<file path="config.mk">
export PLATFORM = asap7
export DESIGN_NAME = hex_display_ctrl
export DESIGN_NICKNAME = d
export VERILOG_FILES = /design/src/rtl/hex_display_ctrl.sv
export SDC_FILE = /design/constraint.sdc
export NUM_CORES = 1
export LEC_CHECK = 0
export CORE_UTILIZATION = 40
export CORNER = TC
export DETAILED_ROUTE_END_ITERATION = 12
export DONT_BUFFER_PORTS = 1
export GPL_TIMING_DRIVEN = 0
export PLACE_DENSITY = 0.55
export RECOVER_POWER = 25
export SLEW_MARGIN = 25
export SYNTH_ARGS = -nofsm -noshare
export SYNTH_HDL_FRONTEND = slang
export SYNTH_SLANG_ARGS = --single-unit
</file>
<file path="constraint.sdc">
# times in ps, capacitances in fF
create_clock -name clk -period 439 [get_ports clk]
set_input_delay 21.95 -clock clk [delete_from_list [all_inputs] [get_ports clk]]
set_output_delay 21.95 -clock clk [all_outputs]
set_load 10 [all_outputs]
</file>
<file path="src/rtl/hex_display_ctrl.sv">
// Signed integer to four 7-seg digit codes (HEX3..HEX0) using a serial double-dabble engine.
// Optional build macro HEXCTRL_LZB_EN: blank leading positions instead of showing zeros.
module hex_display_ctrl #(
    parameter int WIDTH = 16
) (
    input  logic             clk,
    input  logic             rst_n,
    input  logic             in_valid,
    input  logic [WIDTH-1:0] in_data,
    output logic             in_ready,
    output logic [3:0]       dig0,
    output logic [3:0]       dig1,
    output logic [3:0]       dig2,
    output logic [3:0]       dig3,
    output logic             out_valid,
    output logic             ovf
);

    localparam logic [1:0] S_IDLE   = 2'd0;
    localparam logic [1:0] S_ABS    = 2'd1;
    localparam logic [1:0] S_SHIFT  = 2'd2;
    localparam logic [1:0] S_FORMAT = 2'd3;

    localparam int CNT_W = $clog2(WIDTH);

    localparam logic [WIDTH-1:0] LIM_POS = WIDTH'(32'd9999);
    localparam logic [WIDTH-1:0] LIM_NEG = WIDTH'(32'd999);

    localparam logic [3:0] CODE_DASH = 4'hA;
`ifdef HEXCTRL_LZB_EN
    localparam logic [3:0] CODE_FILL = 4'hF;
`else
    localparam logic [3:0] CODE_FILL = 4'h0;
`endif

    logic [1:0]       state_q, state_d;
    logic [WIDTH-1:0] data_q, data_d;
    logic             neg_q, neg_d;
    logic             oflag_q, oflag_d;
    logic [15:0]      bcd_q, bcd_d;
    logic [CNT_W-1:0] cnt_q, cnt_d;
    logic [3:0]       dig_q [4];
    logic [3:0]       dig_d [4];
    logic             ovf_q, ovf_d;
    logic             out_valid_q, out_valid_d;

    logic             neg_s;
    logic [WIDTH-1:0] mag_s;
    logic             range_ovf_s;
    logic [15:0]      bcd_adj_s;
    logic [2:0]       sig_n_s;
    logic [3:0]       fmt_s [4];

    // Magnitude and range check of the latched value; -2^(WIDTH-1) maps to 2^(WIDTH-1) unsigned.
    always_comb begin
        neg_s       = data_q[WIDTH-1];
        mag_s       = data_q;
        if (neg_s) begin
            mag_s = ~data_q + WIDTH'(1);
        end else begin
            mag_s = data_q;
        end
        range_ovf_s = (mag_s > LIM_POS) || (neg_s && (mag_s > LIM_NEG));
    end

    // Add-3 correction applied to every BCD nibble before the shift.
    always_comb begin
        bcd_adj_s = 16'h0000;
        for (int i = 0; i < 4; i++) begin
            if (bcd_q[4*i +: 4] >= 4'd5) begin
                bcd_adj_s[4*i +: 4] = bcd_q[4*i +: 4] + 4'd3;
            end else begin
                bcd_adj_s[4*i +: 4] = bcd_q[4*i +: 4];
            end
        end
    end

    // Display formatting: digits below n, minus at n when negative, fill above.
    always_comb begin
        sig_n_s = 3'd1;
        if (bcd_q[15:12] != 4'h0) begin
            sig_n_s = 3'd4;
        end else if (bcd_q[11:8] != 4'h0) begin
            sig_n_s = 3'd3;
        end else if (bcd_q[7:4] != 4'h0) begin
            sig_n_s = 3'd2;
        end else begin
            sig_n_s = 3'd1;
        end
        for (int i = 0; i < 4; i++) begin
            fmt_s[i] = CODE_FILL;
            if (oflag_q) begin
                fmt_s[i] = CODE_DASH;
            end else if (3'(i) < sig_n_s) begin
                fmt_s[i] = bcd_q[4*i +: 4];
            end else if (neg_q && (3'(i) == sig_n_s)) begin
                fmt_s[i] = CODE_DASH;
            end else begin
                fmt_s[i] = CODE_FILL;
            end
        end
    end

    // Next-state logic for the conversion FSM and datapath.
    always_comb begin
        state_d     = state_q;
        data_d      = data_q;
        neg_d       = neg_q;
        oflag_d     = oflag_q;
        bcd_d       = bcd_q;
        cnt_d       = cnt_q;
        ovf_d       = ovf_q;
        out_valid_d = 1'b0;
        for (int i = 0; i < 4; i++) begin
            dig_d[i] = dig_q[i];
        end
        case (state_q)
            S_IDLE: begin
                if (in_valid) begin
                    data_d  = in_data;
                    state_d = S_ABS;
                end else begin
                    state_d = S_IDLE;
                end
            end
            S_ABS: begin
                neg_d   = neg_s;
                data_d  = mag_s;
                oflag_d = range_ovf_s;
                bcd_d   = 16'h0000;
                cnt_d   = CNT_W'(WIDTH - 1);
                state_d = S_SHIFT;
            end
            S_SHIFT: begin
                // Top BCD bit is dropped; anything that large was already flagged in ABS.
                bcd_d  = {bcd_adj_s[14:0], data_q[WIDTH-1]};
                data_d = {data_q[WIDTH-2:0], 1'b0};
                if (cnt_q == {CNT_W{1'b0}}) begin
                    state_d = S_FORMAT;
                end else begin
                    cnt_d = cnt_q - CNT_W'(1);
                end
            end
            S_FORMAT: begin
                for (int i = 0; i < 4; i++) begin
                    dig_d[i] = fmt_s[i];
                end
                ovf_d       = oflag_q;
                out_valid_d = 1'b1;
                state_d     = S_IDLE;
            end
            default: begin
                state_d = S_IDLE;
            end
        endcase
    end

    // State and output registers with synchronous active-low reset.
    always_ff @(posedge clk) begin
        if (!rst_n) begin
            state_q     <= S_IDLE;
            data_q      <= {WIDTH{1'b0}};
            neg_q       <= 1'b0;
            oflag_q     <= 1'b0;
            bcd_q       <= 16'h0000;
            cnt_q       <= {CNT_W{1'b0}};
            ovf_q       <= 1'b0;
            out_valid_q <= 1'b0;
            for (int i = 0; i < 4; i++) begin
                dig_q[i] <= 4'hF;
            end
        end else begin
            state_q     <= state_d;
            data_q      <= data_d;
            neg_q       <= neg_d;
            oflag_q     <= oflag_d;
            bcd_q       <= bcd_d;
            cnt_q       <= cnt_d;
            ovf_q       <= ovf_d;
            out_valid_q <= out_valid_d;
            for (int i = 0; i < 4; i++) begin
                dig_q[i] <= dig_d[i];
            end
        end
    end

    assign in_ready  = (state_q == S_IDLE);
    assign dig0      = dig_q[0];
    assign dig1      = dig_q[1];
    assign dig2      = dig_q[2];
    assign dig3      = dig_q[3];
    assign out_valid = out_valid_q;
    assign ovf       = ovf_q;

endmodule

</file>
==> implementation parameters, run 1 <==
Parameter                              Value

Placed design
  Global placement routability congestion    0.5736
  Setup WS pre-CTS    94.78 ps
  Detailed placer's ending HPWL    862.1 µm
  Number of buffers added on ports    0
  Total placed cells including tap cells    527
  Placed cell area    55.54 µm²

Yosys
  Syn avg cell area    0.1198 µm²
  Yosys warnings    1
  Sequential area share after synthesis    0.3186
  Number of distinct library cell variants in the gate-level netlist after synthesis    32
  Net count after synthesis    462
  Seq cells post-synth    58
  Area contributors post-synth    DFFHQNx1_ASAP7_75t_R, AO21x1_ASAP7_75t_R, NAND2x1_ASAP7_75t_R
  Post-Synthesis Cells    443
  Cell type contributing the most total cell area after synthesis    DFFHQNx1_ASAP7_75t_R
  Area of the mapped netlist    53.09 µm²
  Yosys top cell area share    0.3186

Global routing
  Global routing usage summed across all routing layers    0.08573
  Grt total ovfl    0
  Wire length of the first global-routing pass    1.900 mm
  Vias in the first global route    3666
  Maximum number of pins on one net before global-route repair    11

STA
  Achievable frequency    2842 MHz
  Worst-case setup margin in the final layout    87.08 ps
  Final critical-path required period    351.9 ps
  Total negative slack    0 ps
  Final max-slew violation count    0
  Final critical-path share of the clock period    0.8016
  Clock tree skew after final layout    3.725 ps
  Unrepaired setup endpoints after global routing    false
  Final Setup Violations    0
  Final count of hold timing violations    0
  Slew headroom    0.6775
  Worst slew pin tran    103.2 ps

Power
  Switching power as a share of total power    0.3411
  Switching power summed over all nets    0.1579 mW
  Fraction of power consumed by sequential logic    0.404
  Part of the power in the clock network    0.252
  Combinational share of power    0.344
  Power Internal    0.3050 mW
  Cell leakage power    50.17 nW
  Worst VDD drop    1.889 mV
  Power density relative to cell area    7960 nW/µm²

CTS
  H-Tree Level Count    3
  Clock Tree Buf Depth    2
  Resize count post-CTS    0
  TritonCTS clock tree    built
  Number of buffers created by CTS    9
  Sinks on the clock net    58
  CTS Root Cell    BUFx4_ASAP7_75t_R
  CTS clk-pin slew, worst paths    20 ps
  Latest clock arrival within the worst-skew pair    62 ps

Setup path
  Worst Path Class, Setup    flop to flop
  Critical Path Sink Type    flop
  Worst path arrival time    410 ps
  Worst-path fanout max    10
  Data required, critical path    497 ps
  Worst setup SP type    flop

Floorplan
  Die area    182.8 µm²
  Core Footprint    129.8 µm²
  Die span in x    13.52 µm
  Effective utilization at floorplan    0.4089
  Number of top-level pins    38
  Vertical extent of the die    13.52 µm
  Site row count    42

Outcome
  Outcome    finished, final reports clean

Route
  M4 wire len    117 µm
  Detail-routed via count per cell    7.355
  Total length of routed M3 wires    573 µm
  M2 Wirelength    516 µm
  Number of nets still failing antenna checks after routing    0
  Remaining routing DRC violations    0
  Routed vias    4097
  Drt wl/cell    2.239 µm
  Pre-antenna DRT Iters    4
  Post-detailed-routing wire length    1.247 mm
  Starting DRT DRC Count    77

Final layout
  Fillcell total    683
  Number of inserted diodes    0
  Storage cell area    16.91 µm²
  Most common cell after layout, fill and taps aside    DFFHQNx1_ASAP7_75t_R
  Multi-input logic area    30.76 µm²
  Fraction of final layout cells sized beyond drive strength 1    0.3298
  Relative area change from synthesis to final layout    9.557%
  Final core occ    0.4480
  Total number of nets in the final design    487
  Non-filler cells in the finished layout    557
  Post-route cell area    58.16 µm²
  Most frequent cells in the layout    DFFHQNx1_ASAP7_75t_R, INVx1_ASAP7_75t_R, BUFx2_ASAP7_75t_R, AO21x1_ASAP7_75t_R, NAND2x1_ASAP7_75t_R

Run
  Maximum Capacitance Violations    0

Worst hold path
  Class of the most critical hold timing path    primary input to flop
==> repair_timing <==
item	CTS	global route
endpoints found under the hold margin	10	0
hold buffers	14	0
setup buffers	0	0
==> area by class of cell <==
type                    count  share of cell area
well taps                  84             0.04212
multi-input cells         291              0.5290
flip-flops and latches     58              0.2908
clock inverters             1            0.001253
inverters                  55             0.04136
repair buffers             14             0.01755
plain buffers              39             0.05164
clock buffers              15             0.02632
==> per-stage QoR <==
step                hold slack [ps]  power (mW)
global placement              49.32      0.3482
detailed placement            49.38      0.3486
finish                        7.930      0.4630
global route                  4.682      0.4783
floorplan                     47.52      0.3303
CTS                           6.118      0.4648
==> power groups by stage <==
stage	clock (mW)	sequential, mW	combinational, mW
6_report	0.117	0.187	0.159
5_1_grt	0.125	0.188	0.165
4_1_cts	0.119	0.187	0.159
3_5_place_dp	0	0.193	0.155
3_3_place_gp	0	0.193	0.155
2_1_floorplan	0	0.191	0.139
==> critical path: stages (launching register included) <==
cell,delay (ps)
DFFHQNx1_ASAP7_75t_R,76
AND4x1_ASAP7_75t_R,42
BUFx6f_ASAP7_75t_R,23
AND5x2_ASAP7_75t_R,49
AO21x1_ASAP7_75t_R,24
XOR2x2_ASAP7_75t_R,30
OR3x1_ASAP7_75t_R,30
OR4x1_ASAP7_75t_R,38
AO32x1_ASAP7_75t_R,32
==> metal layers <==
metal  track usage  vias up  part of all wire
M7               0        -                 0
M6               0        0                 0
M5         0.03139        0             0.031
M4         0.02804       36             0.094
M3          0.1617      244              0.46
M2          0.1988     2233              0.41
M1               -     1584                 -
==> worst paths after layout <==
check / startpoint / endpoint / slack (ps) / cells past startpoint
hold / removal: in_data[3] / data_q[3]$_SDFFE_PN0P_ / 8 / 5
setup reg to reg: data_q[1]$_SDFFE_PN0P_ / oflag_q$_SDFFE_PN0P_ / 87 / 8
hold reg to reg: dig_q[0][3]$_SDFFE_PN1P_ / dig_q[0][3]$_SDFFE_PN1P_ / 65 / 2
setup / recovery: data_q[1]$_SDFFE_PN0P_ / oflag_q$_SDFFE_PN0P_ / 87 / 8
==> synthesized netlist by cell type <==
cell,number
BUFx6f_ASAP7_75t_R,2
AO32x1_ASAP7_75t_R,10
OA211x2_ASAP7_75t_R,19
AND5x2_ASAP7_75t_R,1
INVx1_ASAP7_75t_R,55
AO21x1_ASAP7_75t_R,42
AOI21x1_ASAP7_75t_R,4
AND2x2_ASAP7_75t_R,22
XOR2x2_ASAP7_75t_R,6
AOI221x1_ASAP7_75t_R,3
AOI211x1_ASAP7_75t_R,2
AND5x1_ASAP7_75t_R,1
OAI21x1_ASAP7_75t_R,16
AO31x2_ASAP7_75t_R,1
AND3x1_ASAP7_75t_R,20
BUFx3_ASAP7_75t_R,1
OR4x1_ASAP7_75t_R,3
OR3x1_ASAP7_75t_R,15
NOR2x1_ASAP7_75t_R,20
BUFx2_ASAP7_75t_R,36
AO22x1_ASAP7_75t_R,13
AND3x2_ASAP7_75t_R,1
AND4x1_ASAP7_75t_R,5
AO221x1_ASAP7_75t_R,7
OA21x2_ASAP7_75t_R,25
XNOR2x2_ASAP7_75t_R,7
DFFHQNx1_ASAP7_75t_R,58
AOI22x1_ASAP7_75t_R,1
OR2x2_ASAP7_75t_R,5
OAI22x1_ASAP7_75t_R,8
NAND2x1_ASAP7_75t_R,33
OR5x1_ASAP7_75t_R,1
==> registers in the layout, indices dropped and copies added (netlist names) <==
register / count
dig_q: 16
neg_q: 1
oflag_q: 1
state_q: 2
cnt_q: 4
ovf: 1
out_valid: 1
bcd_q: 16
data_q: 16
==> kinds of logic (layout without fill, tap and decap cells) <==
kind of cell | Yosys count | in the layout | synth area share
flip-flops | 58 | 58 | 0.3186
AND/OR/NAND/NOR | 127 | 127 | 0.2167
XOR/XNOR | 13 | 13 | 0.03927
buffers and inverters | 94 | 124 | 0.1019
AO/OA/AOI/OAI | 151 | 151 | 0.3235
Note: power is estimated with default switching activity, not from simulation.
==> inputs of run 2 (changes only) <==
- ABC_AREA: unset -> 1
- PLACE_DENSITY: 0.55 -> 0.57
- clock period: 439 -> 296 ps (I/O delays scaled with it)
==> implementation parameters, run 2 <==
Parameter                              Value

STA
  Unrepaired setup endpoints after global routing    false
  Final Setup Violations    0
  Final critical-path required period    286.2 ps
  Achievable frequency    3494 MHz
  Slew headroom    0.6604
  Final count of hold timing violations    0
  Final critical-path share of the clock period    0.9670
  Final max-slew violation count    0
  Total negative slack    0 ps
  Clock tree skew after final layout    3.713 ps
  Worst slew pin tran    108.7 ps

Yosys
  Dominant combinational cell family by area after synthesis    compound AO/OA/AOI/OAI gates
  Commonest cells post-synth    INVx1_ASAP7_75t_R, DFFHQNx1_ASAP7_75t_R, NAND2x1_ASAP7_75t_R
  Post-Synthesis Cells    436
  Sequential area share after synthesis    0.3224
  Area contributors post-synth    DFFHQNx1_ASAP7_75t_R, NAND2x1_ASAP7_75t_R, INVx1_ASAP7_75t_R
  Number of distinct library cell variants in the gate-level netlist after synthesis    34
  Most used flip-flop cell after synthesis    DFFHQNx1_ASAP7_75t_R
  Simple-gate area share of the yosys netlist    0.2501
  Post-synthesis xor/xnor area fraction    0.02752
  Adder-cell area share of the yosys netlist    0
  Post-synth ARST share    0
  Yosys warnings    1
  Most frequent cell after synthesis    INVx1_ASAP7_75t_R
  Net count after synthesis    455
  Yosys top cell area share    0.3224
  Seq cells post-synth    58
  Syn avg cell area    0.1203 µm²
  Cell type contributing the most total cell area after synthesis    DFFHQNx1_ASAP7_75t_R
  Area fraction in compound gates after synthesis    0.2957
  Area of the mapped netlist    52.46 µm²

CTS
  Latest clock arrival within the worst-skew pair    63 ps
  H-Tree Level Count    3
  Number of buffers created by CTS    9
  TritonCTS clock tree    built
  CTS Root Cell    BUFx4_ASAP7_75t_R
  Clock Tree Buf Depth    2
  Sinks on the clock net    58
  CTS clk-pin slew, worst paths    22 ps

Route
  Pre-antenna DRT Iters    4
  Remaining routing DRC violations    0
  Detail-routed via count per cell    6.734
  Number of nets still failing antenna checks after routing    0
  Drt wl/cell    1.911 µm
  Post-detailed-routing wire length    1.093 mm
  M4 wire len    71 µm
  Routed vias    3852
  Starting DRT DRC Count    92
  Total length of routed M3 wires    503 µm
  M2 Wirelength    483 µm

Setup path
  Worst Path Class, Setup    flop to flop
  Termination of the worst setup path    data_q[14]$_SDFFE_PN0P_
  Data required, critical path    347 ps
  Crit path largest cell delay    54 ps
  Worst-path fanout max    10
  Critical Path Sink Type    flop
  Worst setup SP type    flop
  Launch point of the critical path    state_q[1]$_SDFFE_PN0P_
  Crit path max-delay cell type    DFFHQNx1_ASAP7_75t_R
  Cells traversed along the worst timing path    BUFx4f, INVx2, NOR2x2, INVx3, AND2x4, BUFx4f, AOI221x1, BUFx2, AOI221x1, BUFx2
  Worst path arrival time    337 ps
  Worst reg2reg endpoint    data_q[14]$_SDFFE_PN0P_
  Worst reg-to-reg setup slack    10 ps
  Worst reg-to-reg path cell count    10
  Worst reg2reg path startpoint    state_q[1]$_SDFFE_PN0P_

Outcome
  Outcome    finished, final reports clean

Final layout
  Total number of nets in the final design    502
  Registers with the most flip-flops    bcd_q (16), data_q (16), dig_q (16)
  Most frequent cells in the layout    INVx1_ASAP7_75t_R, NAND2x1_ASAP7_75t_R, DFFHQNx1_ASAP7_75t_R, BUFx2_ASAP7_75t_R, AO21x1_ASAP7_75t_R
  Relative area change from synthesis to final layout    14.92%
  Non-filler cells in the finished layout    572
  Number of inserted diodes    0
  Fraction of final layout cells sized beyond drive strength 1    0.3115
  Most common cell after layout, fill and taps aside    INVx1_ASAP7_75t_R
  Final core occ    0.4666

Global routing
  Vias in the first global route    3625
  Wire length of the first global-routing pass    1.738 mm
  Grt total ovfl    0
  Global routing usage summed across all routing layers    0.07747
  Maximum number of pins on one net before global-route repair    12

Power
  Power density relative to cell area    13450 nW/µm²
  Part of the power in the clock network    0.342
  Switching power summed over all nets    0.2685 mW
  Combinational share of power    0.317
  Cell leakage power    52.67 nW
  Fraction of power consumed by sequential logic    0.341
  Power Internal    0.5423 mW
  Worst VDD drop    3.524 mV
  Switching power as a share of total power    0.3311

Worst hold path
  Worst Hold Depth    4
  Class of the most critical hold timing path    primary input to flop
  Min-Delay Startpoint    in_data[4]

Floorplan
  Site row count    42
  Die area    180.9 µm²
  Number of top-level pins    38
  Effective utilization at floorplan    0.4060
  Die span in x    13.45 µm
  Core Footprint    129.2 µm²
  Vertical extent of the die    13.45 µm

Placed design
  Detailed placer's ending HPWL    799.6 µm
  Number of buffers added on ports    0
  Global placement routability congestion    0.5191
  Total placed cells including tap cells    520

Run
  Maximum Capacitance Violations    0
run 2: kinds of logic (layout without fill, tap and decap cells):
| kind of cell | Yosys count | count (layout) |
|---|---|---|
| AO/OA/AOI/OAI | 133 | 133 |
| XOR/XNOR | 9 | 9 |
| buffers and inverters | 98 | 150 |
| flip-flops | 58 | 58 |
| AND/OR/NAND/NOR | 138 | 138 |
run 2: layout make-up:
| type | instances | area, µm² |
|---|---|---|
| inverters | 78 | 3.572 |
| fillers | 686 | 68.92 |
| clock inverters | 2 | 0.1750 |
| plain buffers | 20 | 1.895 |
| clock buffers | 14 | 2.552 |
| well taps | 84 | 2.449 |
| repair buffers | 36 | 2.639 |
| multi-input cells | 280 | 30.08 |
| flip-flops and latches | 58 | 16.93 |
run 2: worst min-delay path by stage:
| stage | end | slack (ps) |
|---|---|---|
| floorplan | data_q[14]$_SDFFE_PN0P_ | 30 |
| global placement | data_q[14]$_SDFFE_PN0P_ | 31 |
| detailed placement | data_q[15]$_SDFFE_PN0P_ | 32 |
| CTS | data_q[4]$_SDFFE_PN0P_ | 0.5 |
| global route | data_q[4]$_SDFFE_PN0P_ | 0.2 |
| finish | data_q[4]$_SDFFE_PN0P_ | 3 |
run 2: power groups by stage:
| stage | clock [mW] | combinational, mW | sequential (mW) |
|---|---|---|---|
| after floorplan | 0 | 0.219 | 0.284 |
| after global placement | 0 | 0.241 | 0.286 |
| after detailed placement | 0 | 0.242 | 0.286 |
| after CTS | 0.280 | 0.257 | 0.277 |
| after global routing | 0.288 | 0.270 | 0.278 |
| final | 0.277 | 0.257 | 0.277 |
run 2: per-stage QoR:
step	area [µm²]	hold slack (ps)	setup WS, ps	power, mW
floorplan	52.46	29.78	31.96	0.5025
global placement	54.91	30.68	13.46	0.5273
detailed placement	54.91	31.68	13.09	0.5281
CTS	60.19	0.5140	9.517	0.8135
global route	60.29	0.1583	0.7500	0.8351
finish	60.29	2.720	9.777	0.8108
run 2: repair_timing:
item / CTS / global route
hold endpoints to repair: 17 / 0
setup endpoints to repair: 0 / 2
resized for setup: 0 / 1
hold buffers: 35 / 0
setup buffers: 0 / 1
run 2: metal layers:
metal  part of all wire  global-route usage
M2                 0.44              0.1842
M3                 0.46              0.1467
M4                0.065             0.01997
M5                0.031             0.02784
M6                    0                   0
M7                    0                   0
run 2: critical path: cells and delay by family, from the launching register on:
kind | cells | cell delay, ps
compound gates | 2 | 29
buf+inv | 6 | 140
flops | 1 | 54
simple gates | 2 | 46
==> inputs of run 3 (changes only) <==
- CORE_UTILIZATION: 40 -> 48
- PLACE_DENSITY: 0.57 -> 0.63
- clock period: 296 -> 265 ps (I/O delays scaled with it)
==> implementation parameters, run 3 (same netlist as run 2, synthesis figures left out) <==
Parameter                              Value

STA
  Slew headroom    0.6636
  Clock tree skew after final layout    6.081 ps
  Final critical-path share of the clock period    1.058
  Worst-case setup margin in the final layout    -15.48 ps
  Worst slew pin tran    107.7 ps
  Unrepaired setup endpoints after global routing    true
  Final critical-path required period    280.5 ps
  Worst hold margin    6.226 ps
  Final Setup Violations    2
  Final count of hold timing violations    0
  Achievable frequency    3565 MHz
  Final max-slew violation count    0

Route
  Starting DRT DRC Count    89
  Detail-routed via count per cell    6.791
  Routed vias    3993
  Pre-antenna DRT Iters    4
  Post-detailed-routing wire length    1.109 mm
  Remaining routing DRC violations    0
  Number of nets still failing antenna checks after routing    0
  Drt wl/cell    1.886 µm

Setup path
  Critical Path Sink Type    flop
  Worst reg-to-reg path cell count    9
  Worst reg2reg endpoint    oflag_q$_SDFFE_PN0P_
  Worst path arrival time    327 ps
  WP buf/inv    0
  Worst reg2reg path startpoint    data_q[6]$_SDFFE_PN0P_
  Worst-path fanout max    4
  Worst setup SP type    flop
  Data required, critical path    312 ps
  Crit path largest cell delay    72 ps
  Cell depth of the worst setup path    9
  Worst reg-to-reg setup slack    -15 ps
  Crit path max-delay cell type    DFFHQNx1_ASAP7_75t_R
  Cells traversed along the worst timing path    NAND2x1, NOR2x1, NAND2x2, OAI21x1, XOR2x2, AOI21x1, NAND2x1, OAI21x1, AOI21x1
  Worst Path Class, Setup    flop to flop
  Worst path top cell family by delay    simple AND/OR/NAND/NOR gates

Final layout
  Relative area change from synthesis to final layout    16.95%
  Registers with the most flip-flops    bcd_q (16), data_q (16), dig_q (16)
  Number of inserted diodes    0
  Most common cell after layout, fill and taps aside    INVx1_ASAP7_75t_R
  Most frequent cells in the layout    INVx1_ASAP7_75t_R, BUFx2_ASAP7_75t_R, NAND2x1_ASAP7_75t_R, DFFHQNx1_ASAP7_75t_R, AO21x1_ASAP7_75t_R
  Non-filler cells in the finished layout    588
  Total number of nets in the final design    526
  Fraction of final layout cells sized beyond drive strength 1    0.3496

Floorplan
  Die area    155.1 µm²
  Effective utilization at floorplan    0.4906
  Site row count    38
  Die span in x    12.45 µm
  Number of top-level pins    38
  Core Footprint    106.9 µm²
  Vertical extent of the die    12.45 µm

CTS
  Sinks on the clock net    58
  Latest clock arrival within the worst-skew pair    63 ps
  Clock Tree Buf Depth    2
  TritonCTS clock tree    built
  CTS Root Cell    BUFx2_ASAP7_75t_R
  CTS clk-pin slew, worst paths    33 ps
  Number of buffers created by CTS    9
  H-Tree Level Count    3

Worst hold path
  Class of the most critical hold timing path    primary input to flop
  Min-Delay Startpoint    in_data[1]
  End point of the most critical hold path    data_q[1]$_SDFFE_PN0P_
  Worst Hold Depth    5

Power
  Power density relative to cell area    13360 nW/µm²
  Cell leakage power    54.43 nW
  Worst VDD drop    4.663 mV

Placed design
  Detailed placer's ending HPWL    786.9 µm
  Number of buffers added on ports    0
  Total placed cells including tap cells    512
  Global placement routability congestion    0.5270

Global routing
  Grt total ovfl    0
  Maximum number of pins on one net before global-route repair    11
  Vias in the first global route    3653
  Global routing usage summed across all routing layers    0.09157
  Wire length of the first global-routing pass    1.769 mm

Run
  Maximum Capacitance Violations    0

Outcome
  Outcome    finished, violations left
  Violated checks    setup timing
==> run 3: worst register-to-register path: stages, from the launching register on <==
cell                  delay (ps)
DFFHQNx1_ASAP7_75t_R          72
NAND2x1_ASAP7_75t_R           32
NOR2x1_ASAP7_75t_R            22
NAND2x2_ASAP7_75t_R           19
OAI21x1_ASAP7_75t_R           21
XOR2x2_ASAP7_75t_R            45
AOI21x1_ASAP7_75t_R           12
NAND2x1_ASAP7_75t_R           15
OAI21x1_ASAP7_75t_R           12
AOI21x1_ASAP7_75t_R           13
==> run 3: through the flow <==
step | utilization | cell area [µm²] | power [mW] | TNS [ps] | setup WS (ps)
floorplan | - | 52.46 | 0.5613 | 0 | 0.9649
global placement | 0.5113 | 54.68 | 0.5881 | -70.86 | -17.47
detailed placement | 0.5113 | 54.68 | 0.5901 | -76.74 | -20.50
CTS | 0.5654 | 60.46 | 0.8120 | -13.96 | -13.96
global route | 0.5738 | 61.35 | 0.8451 | -34.51 | -25.05
finish | 0.5738 | 61.35 | 0.8197 | -16.65 | -15.48
==> run 3: how the worst max path moves through the flow <==
stage | startpoint | end | slack (ps)
floorplan | data_q[4]$_SDFFE_PN0P_ | oflag_q$_SDFFE_PN0P_ | 1
global placement | data_q[4]$_SDFFE_PN0P_ | oflag_q$_SDFFE_PN0P_ | -17
detailed placement | data_q[6]$_SDFFE_PN0P_ | oflag_q$_SDFFE_PN0P_ | -21
CTS | data_q[0]$_SDFFE_PN0P_ | oflag_q$_SDFFE_PN0P_ | -14
global route | data_q[6]$_SDFFE_PN0P_ | oflag_q$_SDFFE_PN0P_ | -25
finish | data_q[6]$_SDFFE_PN0P_ | oflag_q$_SDFFE_PN0P_ | -15
==> run 3: power by group <==
| group | leakage (nW) | switching [mW] | internal, mW |
|---|---|---|---|
| Sequential | 12.9 | 0.0192 | 0.287 |
| Combinational | 39.5 | 0.177 | 0.135 |
| Clock | 2.00 | 0.103 | 0.0987 |
==> run 3: routing by layer <==
layer / wire [µm] / up-vias / track usage / part of all wire
M7: 0 / - / 0 / 0
M6: 0 / 0 / 0 / 0
M5: 32 / 0 / 0.02967 / 0.029
M4: 80 / 28 / 0.02211 / 0.072
M3: 505 / 179 / 0.1665 / 0.46
M2: 490 / 2199 / 0.2311 / 0.44
M1: - / 1587 / - / -
==> run 3: final cells by class <==
cell class / count / area, µm²
Fill cell: 595 / 45.58
Sequential cell: 58 / 16.94
Multi-Input combinational cell: 280 / 30.14
Inverter: 78 / 3.601
Clock inverter: 3 / 0.2187
Clock buffer: 13 / 1.443
Timing Repair Buffer: 60 / 4.797
Tap cell: 76 / 2.216
Buffer: 20 / 1.997
==> run 3: timing repair <==
action / in CTS / in global routing
gates resized for setup: 4 / 5
setup endpoints to repair: 11 / 12
setup buffers: 14 / 7
pin swaps: 7 / 5
hold endpoints to repair: 17 / 1
cloned: 0 / 0
hold buffers: 38 / 1
